$ cat config.mk
export PLATFORM = asap7
export DESIGN_NAME = mc_control_unit
export DESIGN_NICKNAME = d
export VERILOG_FILES = /design/src/rtl/mc_control_unit.sv
export SDC_FILE = /design/constraint.sdc
export NUM_CORES = 1
export LEC_CHECK = 0
export BUFFER_PORTS_ARGS = -buffer_cell BUFx2_ASAP7_75t_R
export CAP_MARGIN = 15
export CORE_UTILIZATION = 51
export CORNER = WC
export DETAILED_ROUTE_END_ITERATION = 8
export GPL_TIMING_DRIVEN = 0
export PLACE_DENSITY = 0.9
export SLEW_MARGIN = 20
export SYNTH_ARGS = -nofsm -noshare
export SYNTH_HDL_FRONTEND = slang
export SYNTH_SLANG_ARGS = --single-unit
$ cat constraint.sdc
# times in ps, capacitances in fF
create_clock -name clk -period 690 [get_ports clk]
set_input_delay 69 -clock clk [delete_from_list [all_inputs] [get_ports clk]]
set_output_delay 69 -clock clk [all_outputs]
set_load 1 [all_outputs]
$ cat src/rtl/mc_control_unit.sv
// mc_control_unit: Moore multicycle main controller driving the 16-bit MIPS datapath.
module mc_control_unit #(
  parameter int OPC_W   = 4,
  parameter int FUNCT_W = 3,
  parameter int STATE_W = 4
) (
  input  logic               clk,
  input  logic               rst,
  input  logic [OPC_W-1:0]   opcode,
  input  logic [FUNCT_W-1:0] funct,
  input  logic               zero,
  output logic               PCEn,
  output logic               IorD,
  output logic               MemWrite,
  output logic               IRWrite,
  output logic               RegDst,
  output logic               MemtoReg,
  output logic               RegWrite,
  output logic               ALUsrcA,
  output logic [1:0]         ALUsrcB,
  output logic [2:0]         ALUControl,
  output logic               PCsrc,
  output logic [STATE_W-1:0] state,
  output logic               instr_done,
  output logic               illegal,
  output logic               halted
);
  typedef enum logic [STATE_W-1:0] {
    FETCH = 0, DECODE = 1, MEMADR = 2, MEMRD = 3, MEMWB = 4, MEMWR = 5,
    EXECUTE = 6, ALUWB = 7, BRANCH = 8, ADDIEX = 9, ADDIWB = 10, HALT = 11
  } state_t;
  localparam logic [OPC_W-1:0] OP_R    = OPC_W'(0);
  localparam logic [OPC_W-1:0] OP_LW   = OPC_W'(1);
  localparam logic [OPC_W-1:0] OP_SW   = OPC_W'(2);
  localparam logic [OPC_W-1:0] OP_BEQ  = OPC_W'(3);
  localparam logic [OPC_W-1:0] OP_ADDI = OPC_W'(4);
  localparam logic [OPC_W-1:0] OP_HALT = OPC_W'(15);
  state_t r_state, w_next;
  logic w_pcwrite, w_branch, w_irwrite, w_memwrite, w_regwrite, w_done, w_illegal, w_known;
  assign w_known = opcode == OP_R || opcode == OP_LW || opcode == OP_SW ||
                   opcode == OP_BEQ || opcode == OP_ADDI || opcode == OP_HALT;
  always_ff @(posedge clk or negedge rst)
    if (!rst) r_state <= FETCH;
    else      r_state <= w_next;
  always_comb begin
    w_next     = FETCH;
    w_pcwrite  = 1'b0;
    w_branch   = 1'b0;
    w_irwrite  = 1'b0;
    w_memwrite = 1'b0;
    w_regwrite = 1'b0;
    w_done     = 1'b0;
    w_illegal  = 1'b0;
    IorD       = 1'b0;
    RegDst     = 1'b0;
    MemtoReg   = 1'b0;
    ALUsrcA    = 1'b0;
    ALUsrcB    = 2'b00;
    ALUControl = 3'b010;
    PCsrc      = 1'b0;
    case (r_state)
      FETCH: begin
        w_next    = DECODE;
        w_irwrite = 1'b1;
        w_pcwrite = 1'b1;
        ALUsrcB   = 2'b01;
      end
      DECODE: begin
        w_next = (opcode == OP_LW || opcode == OP_SW) ? MEMADR :
                 opcode == OP_R    ? EXECUTE :
                 opcode == OP_BEQ  ? BRANCH  :
                 opcode == OP_ADDI ? ADDIEX  :
                 opcode == OP_HALT ? HALT    : FETCH;
        ALUsrcB   = 2'b11;
        w_illegal = !w_known;
        w_done    = !w_known || opcode == OP_HALT;
      end
      MEMADR: begin
        w_next  = opcode == OP_LW ? MEMRD : MEMWR;
        ALUsrcA = 1'b1;
        ALUsrcB = 2'b10;
      end
      MEMRD: begin
        w_next = MEMWB;
        IorD   = 1'b1;
      end
      MEMWB: begin
        MemtoReg   = 1'b1;
        w_regwrite = 1'b1;
        w_done     = 1'b1;
      end
      MEMWR: begin
        IorD       = 1'b1;
        w_memwrite = 1'b1;
        w_done     = 1'b1;
      end
      EXECUTE: begin
        w_next     = ALUWB;
        ALUsrcA    = 1'b1;
        // unknown funct falls back to add so writeback still proceeds
        ALUControl = funct == FUNCT_W'(0) ? 3'b010 :
                     funct == FUNCT_W'(1) ? 3'b110 :
                     funct == FUNCT_W'(2) ? 3'b000 :
                     funct == FUNCT_W'(3) ? 3'b001 :
                     funct == FUNCT_W'(4) ? 3'b111 : 3'b010;
        w_illegal  = funct > FUNCT_W'(4);
      end
      ALUWB: begin
        RegDst     = 1'b1;
        w_regwrite = 1'b1;
        w_done     = 1'b1;
      end
      BRANCH: begin
        ALUsrcA    = 1'b1;
        ALUControl = 3'b110;
        PCsrc      = 1'b1;
        w_branch   = 1'b1;
        w_done     = 1'b1;
      end
      ADDIEX: begin
        w_next  = ADDIWB;
        ALUsrcA = 1'b1;
        ALUsrcB = 2'b10;
      end
      ADDIWB: begin
        w_regwrite = 1'b1;
        w_done     = 1'b1;
      end
      HALT: w_next = HALT;
      default: w_next = FETCH;
    endcase
  end
  // write enables and status flags are gated by reset so an aborted instruction writes nothing
  assign PCEn       = rst & (w_pcwrite | (w_branch & zero));
  assign IRWrite    = rst & w_irwrite;
  assign MemWrite   = rst & w_memwrite;
  assign RegWrite   = rst & w_regwrite;
  assign instr_done = rst & w_done;
  assign illegal    = rst & w_illegal;
  assign halted     = rst & (r_state == HALT);
  assign state      = r_state;
endmodule

==> flow_results.xml <==
<?xml version="1.0" encoding="UTF-8"?>
<metrics>
  <group name="critical_path">
    <metric name="critPathKind" unit="">register to primary output</metric>
    <metric name="crit_path_max_incr_delay" unit="ps">115</metric>
    <metric name="timing.critical_path.arrival" unit="ps">377</metric>
    <metric name="setup.worst_path.start_class" unit="">register</metric>
    <metric name="worstReg2RegEnd" unit="">state[0]</metric>
    <metric name="r2r_slack" unit="ps">361</metric>
    <metric name="worst_ep_required_time" unit="ps">621</metric>
    <metric name="path_cells" unit="">BUFx2 -&gt; AND2x2 -&gt; AO32x1 -&gt; AND2x2 -&gt; BUFx2</metric>
    <metric name="critical_path_peak_fanout" unit="">10</metric>
    <metric name="cp_slowest_cell" unit="">DFFASRHQNx1</metric>
    <metric name="worstSetupEndpointType" unit="">primary output</metric>
    <metric name="timing.reg2reg.worst_path_depth" unit="">5</metric>
    <metric name="regToRegStartpoint" unit="">state[3]</metric>
  </group>
  <group name="floorplan">
    <metric name="die_h" unit="µm">6.17</metric>
    <metric name="num_rows" unit="">15</metric>
    <metric name="floorplan.die_area" unit="µm²">38.0</metric>
    <metric name="pin_count" unit="">31</metric>
    <metric name="core" unit="µm²">16.6</metric>
    <metric name="die-width" unit="µm">6.17</metric>
    <metric name="start_util" unit="">0.532</metric>
  </group>
  <group name="sta">
    <metric name="finClkSkew" unit="ps">2.87</metric>
    <metric name="achievable_freq" unit="GHz">2.24</metric>
    <metric name="setup_violations" unit="">0</metric>
    <metric name="final_hold_viol_count" unit="">0</metric>
    <metric name="tightestPinTransition" unit="ps">80.7</metric>
    <metric name="setup-tns-final" unit="ps">0</metric>
    <metric name="finalMaxSlewViolations" unit="">0</metric>
    <metric name="grt_setup_unrepaired" unit="">no</metric>
    <metric name="fraction_of_the_cycle_the_final_worst_path_needs" unit="">0.647</metric>
    <metric name="relSlewSlack" unit="">0.748</metric>
    <metric name="period_minus_slack" unit="ps">446</metric>
  </group>
  <group name="synthesis">
    <metric name="post_synth.cell_area_avg" unit="µm²">0.105</metric>
    <metric name="synth_simple_gate_area_share" unit="">0.445</metric>
    <metric name="synthCells" unit="">84</metric>
    <metric name="synth_sequential_area_ratio" unit="">0.171</metric>
    <metric name="yosys.area_share.xor_xnor" unit="">0.0544</metric>
    <metric name="synth.ff_latch_count" unit="">4</metric>
    <metric name="synth.cell_area" unit="µm²">8.85</metric>
    <metric name="synth_cell_type_count" unit="">25</metric>
    <metric name="synth-adder-area-share" unit="">0</metric>
    <metric name="main_combinational_cell_family_by_area_after_synthesis" unit="">simple AND/OR/NAND/NOR gates</metric>
    <metric name="synth-compound-area-share" unit="">0.191</metric>
    <metric name="synth-warning-count" unit="">1</metric>
  </group>
  <group name="clocking">
    <metric name="cts_max_level" unit="">1</metric>
    <metric name="numCtsBuffers" unit="">3</metric>
    <metric name="clkLatencyLatePin" unit="ps">51</metric>
    <metric name="cts_root_buf" unit="">BUFx2</metric>
    <metric name="ctsResizeCount" unit="">0</metric>
    <metric name="clk_pin_slew_worst_setup_hold_paths" unit="ps">17</metric>
    <metric name="numClockSinks" unit="">4</metric>
    <metric name="tritoncts" unit="">built</metric>
    <metric name="clockBufferDepth" unit="">2</metric>
    <metric name="cts_hold_buf" unit="">0</metric>
    <metric name="post_cts.repair.setup_buffers" unit="">0</metric>
  </group>
  <group name="placement">
    <metric name="place_area" unit="µm²">12.0</metric>
    <metric name="place_congestion" unit="">0.482</metric>
    <metric name="sum_of_net_half_perimeters_after_detailed_placement" unit="µm">179</metric>
    <metric name="port_buffer_cells" unit="">30</metric>
  </group>
  <group name="power_and_ir_drop">
    <metric name="pwr-share-seq" unit="">0.130</metric>
    <metric name="vdd.ir_drop.worst" unit="mV">2.26</metric>
    <metric name="switching_power" unit="µW">35.6</metric>
    <metric name="leakagePower" unit="nW">162</metric>
    <metric name="power.share.clock" unit="">0.066</metric>
    <metric name="netSwitchingFraction" unit="">0.410</metric>
    <metric name="combinationalPowerShare" unit="">0.805</metric>
    <metric name="pwr_density_cell" unit="nW/µm²">7070</metric>
    <metric name="cellInternalPower" unit="µW">51.0</metric>
  </group>
  <group name="cells_and_area">
    <metric name="cell_area_after_layout" unit="µm²">12.3</metric>
    <metric name="drive_above_1_share" unit="">0.517</metric>
    <metric name="layout.cells.most_common_list" unit="">BUFx2 (35), AND3x1 (14), AO21x1 (9), INVx1 (8), AND2x2 (7)</metric>
    <metric name="final_common_cell" unit="">BUFx2</metric>
    <metric name="largest_register_ffs" unit="">4</metric>
    <metric name="num_antenna_cells" unit="">0</metric>
    <metric name="layout_nets" unit="">132</metric>
    <metric name="synthToLayoutAreaGrowth" unit="%">38.6</metric>
  </group>
  <group name="route">
    <metric name="drc_errors" unit="">0</metric>
    <metric name="first_pass_iters" unit="">2</metric>
    <metric name="number_of_drc_markers_in_iteration_0" unit="">14</metric>
    <metric name="antenna_left" unit="">0</metric>
    <metric name="detail_route.vias_per_cell" unit="">6.05</metric>
    <metric name="detail_route.wirelength" unit="µm">214</metric>
    <metric name="wl_per_cell" unit="µm">1.43</metric>
    <metric name="routed-via-count" unit="">908</metric>
  </group>
  <group name="global_route">
    <metric name="via_count_of_the_first_global_routing_pass" unit="">828</metric>
    <metric name="grt_util_all_layers" unit="">0.0723</metric>
    <metric name="grt_max_degree" unit="">12</metric>
    <metric name="grt_first_pass_wirelength" unit="µm">344</metric>
    <metric name="global_route.overflow_total" unit="">0</metric>
  </group>
  <group name="flow_run">
    <metric name="max-cap-violations" unit="">0</metric>
  </group>
  <group name="status">
    <metric name="outcome" unit="">finished clean</metric>
  </group>
  <group name="worst_hold_path">
    <metric name="hold_class" unit="">input pin to async pin</metric>
  </group>
</metrics>
[Yosys cell counts]
cell          n  area [µm²]
AND3x1       14        1.22
AO21x1        9       0.787
INVx1         8       0.350
AND2x2        7       0.612
AND4x1        6       0.612
NOR2x1        6       0.525
DFFASRHQNx1   4        1.52
OA211x2       3       0.350
AO32x1        2       0.233
BUFx2         2       0.146
BUFx6f        2       0.292
INVx2         2       0.117
NAND2x1       2       0.175
OA21x2        2       0.204
OR2x2         2       0.175
OR3x2         2       0.204
OR4x1         2       0.204
XNOR2x2       2       0.321
AND3x4        1       0.204
BUFx4f        1       0.117
INVx3         1      0.0729
INVx4         1      0.0875
OAI21x1       1       0.117
TIEHIx1       1      0.0437
XOR2x2        1       0.160
[cell type report]
class,count,area (µm²)
fill,108,4.36
tie,4,0.175
tap,30,0.875
sequential,4,1.52
inverter,12,0.627
timing repair buffer,30,2.19
multi-input combinational,62,6.11
clock buffer,3,0.219
buffer,5,0.554
[power by group through the flow]
| stage | registers, mW | logic [mW] | clock network (mW) |
|---|---|---|---|
| detailed placement | 0.0113 | 0.0698 | 0 |
| global route | 0.0115 | 0.0727 | 0.00610 |
| finish | 0.0112 | 0.0698 | 0.00569 |
| floorplan | 0.0109 | 0.0524 | 0 |
| CTS | 0.0113 | 0.0700 | 0.00572 |
| global placement | 0.0112 | 0.0688 | 0 |
[per-stage QoR]
step / utilization / cells / power, mW / hold WS [ps] / setup WS (ps)
floorplan: - / 87 / 0.0633 / 40.8 / 344
global placement: 0.725 / 147 / 0.0800 / 72.6 / 305
detailed placement: 0.725 / 147 / 0.0811 / 72.7 / 301
CTS: 0.738 / 150 / 0.0870 / 18.3 / 245
global route: 0.738 / 150 / 0.0902 / 15.0 / 233
finish: 0.738 / 150 / 0.0867 / 18.8 / 244
[per-layer routing]
metal	GRT usage	share of wire	wire, µm
M4	0.0213	0.10	22
M7	0	0	0
M6	0	0	0
M2	0.144	0.34	72
M3	0.156	0.51	110
M5	0.0291	0.042	9
[logic make-up after synthesis]
group | after synthesis
other | 1
AO/OA/AOI/OAI | 17
buffers and inverters | 17
XOR/XNOR | 3
AND/OR/NAND/NOR | 42
flip-flops | 4
[worst max-delay path, delay by kind of cell (launching register included)]
kind	cells	cell delay [ps]
simple gates	2	73
flops	1	115
buf+inv	2	93
compound gates	1	45
[worst max-delay path by stage]
| stage | start | cells past startpoint | slack [ps] | endpoint |
|---|---|---|---|---|
| 6_report | state[3] | 5 | 244 | RegWrite |
| 5_1_grt | state[1] | 5 | 233 | illegal |
| 4_1_cts | state[3] | 5 | 245 | RegWrite |
| 3_5_place_dp | state[3] | 5 | 301 | RegWrite |
| 3_3_place_gp | state[1] | 5 | 305 | illegal |
| 2_1_floorplan | state[1] | 5 | 344 | illegal |
Power figures use the tool's default switching activity.
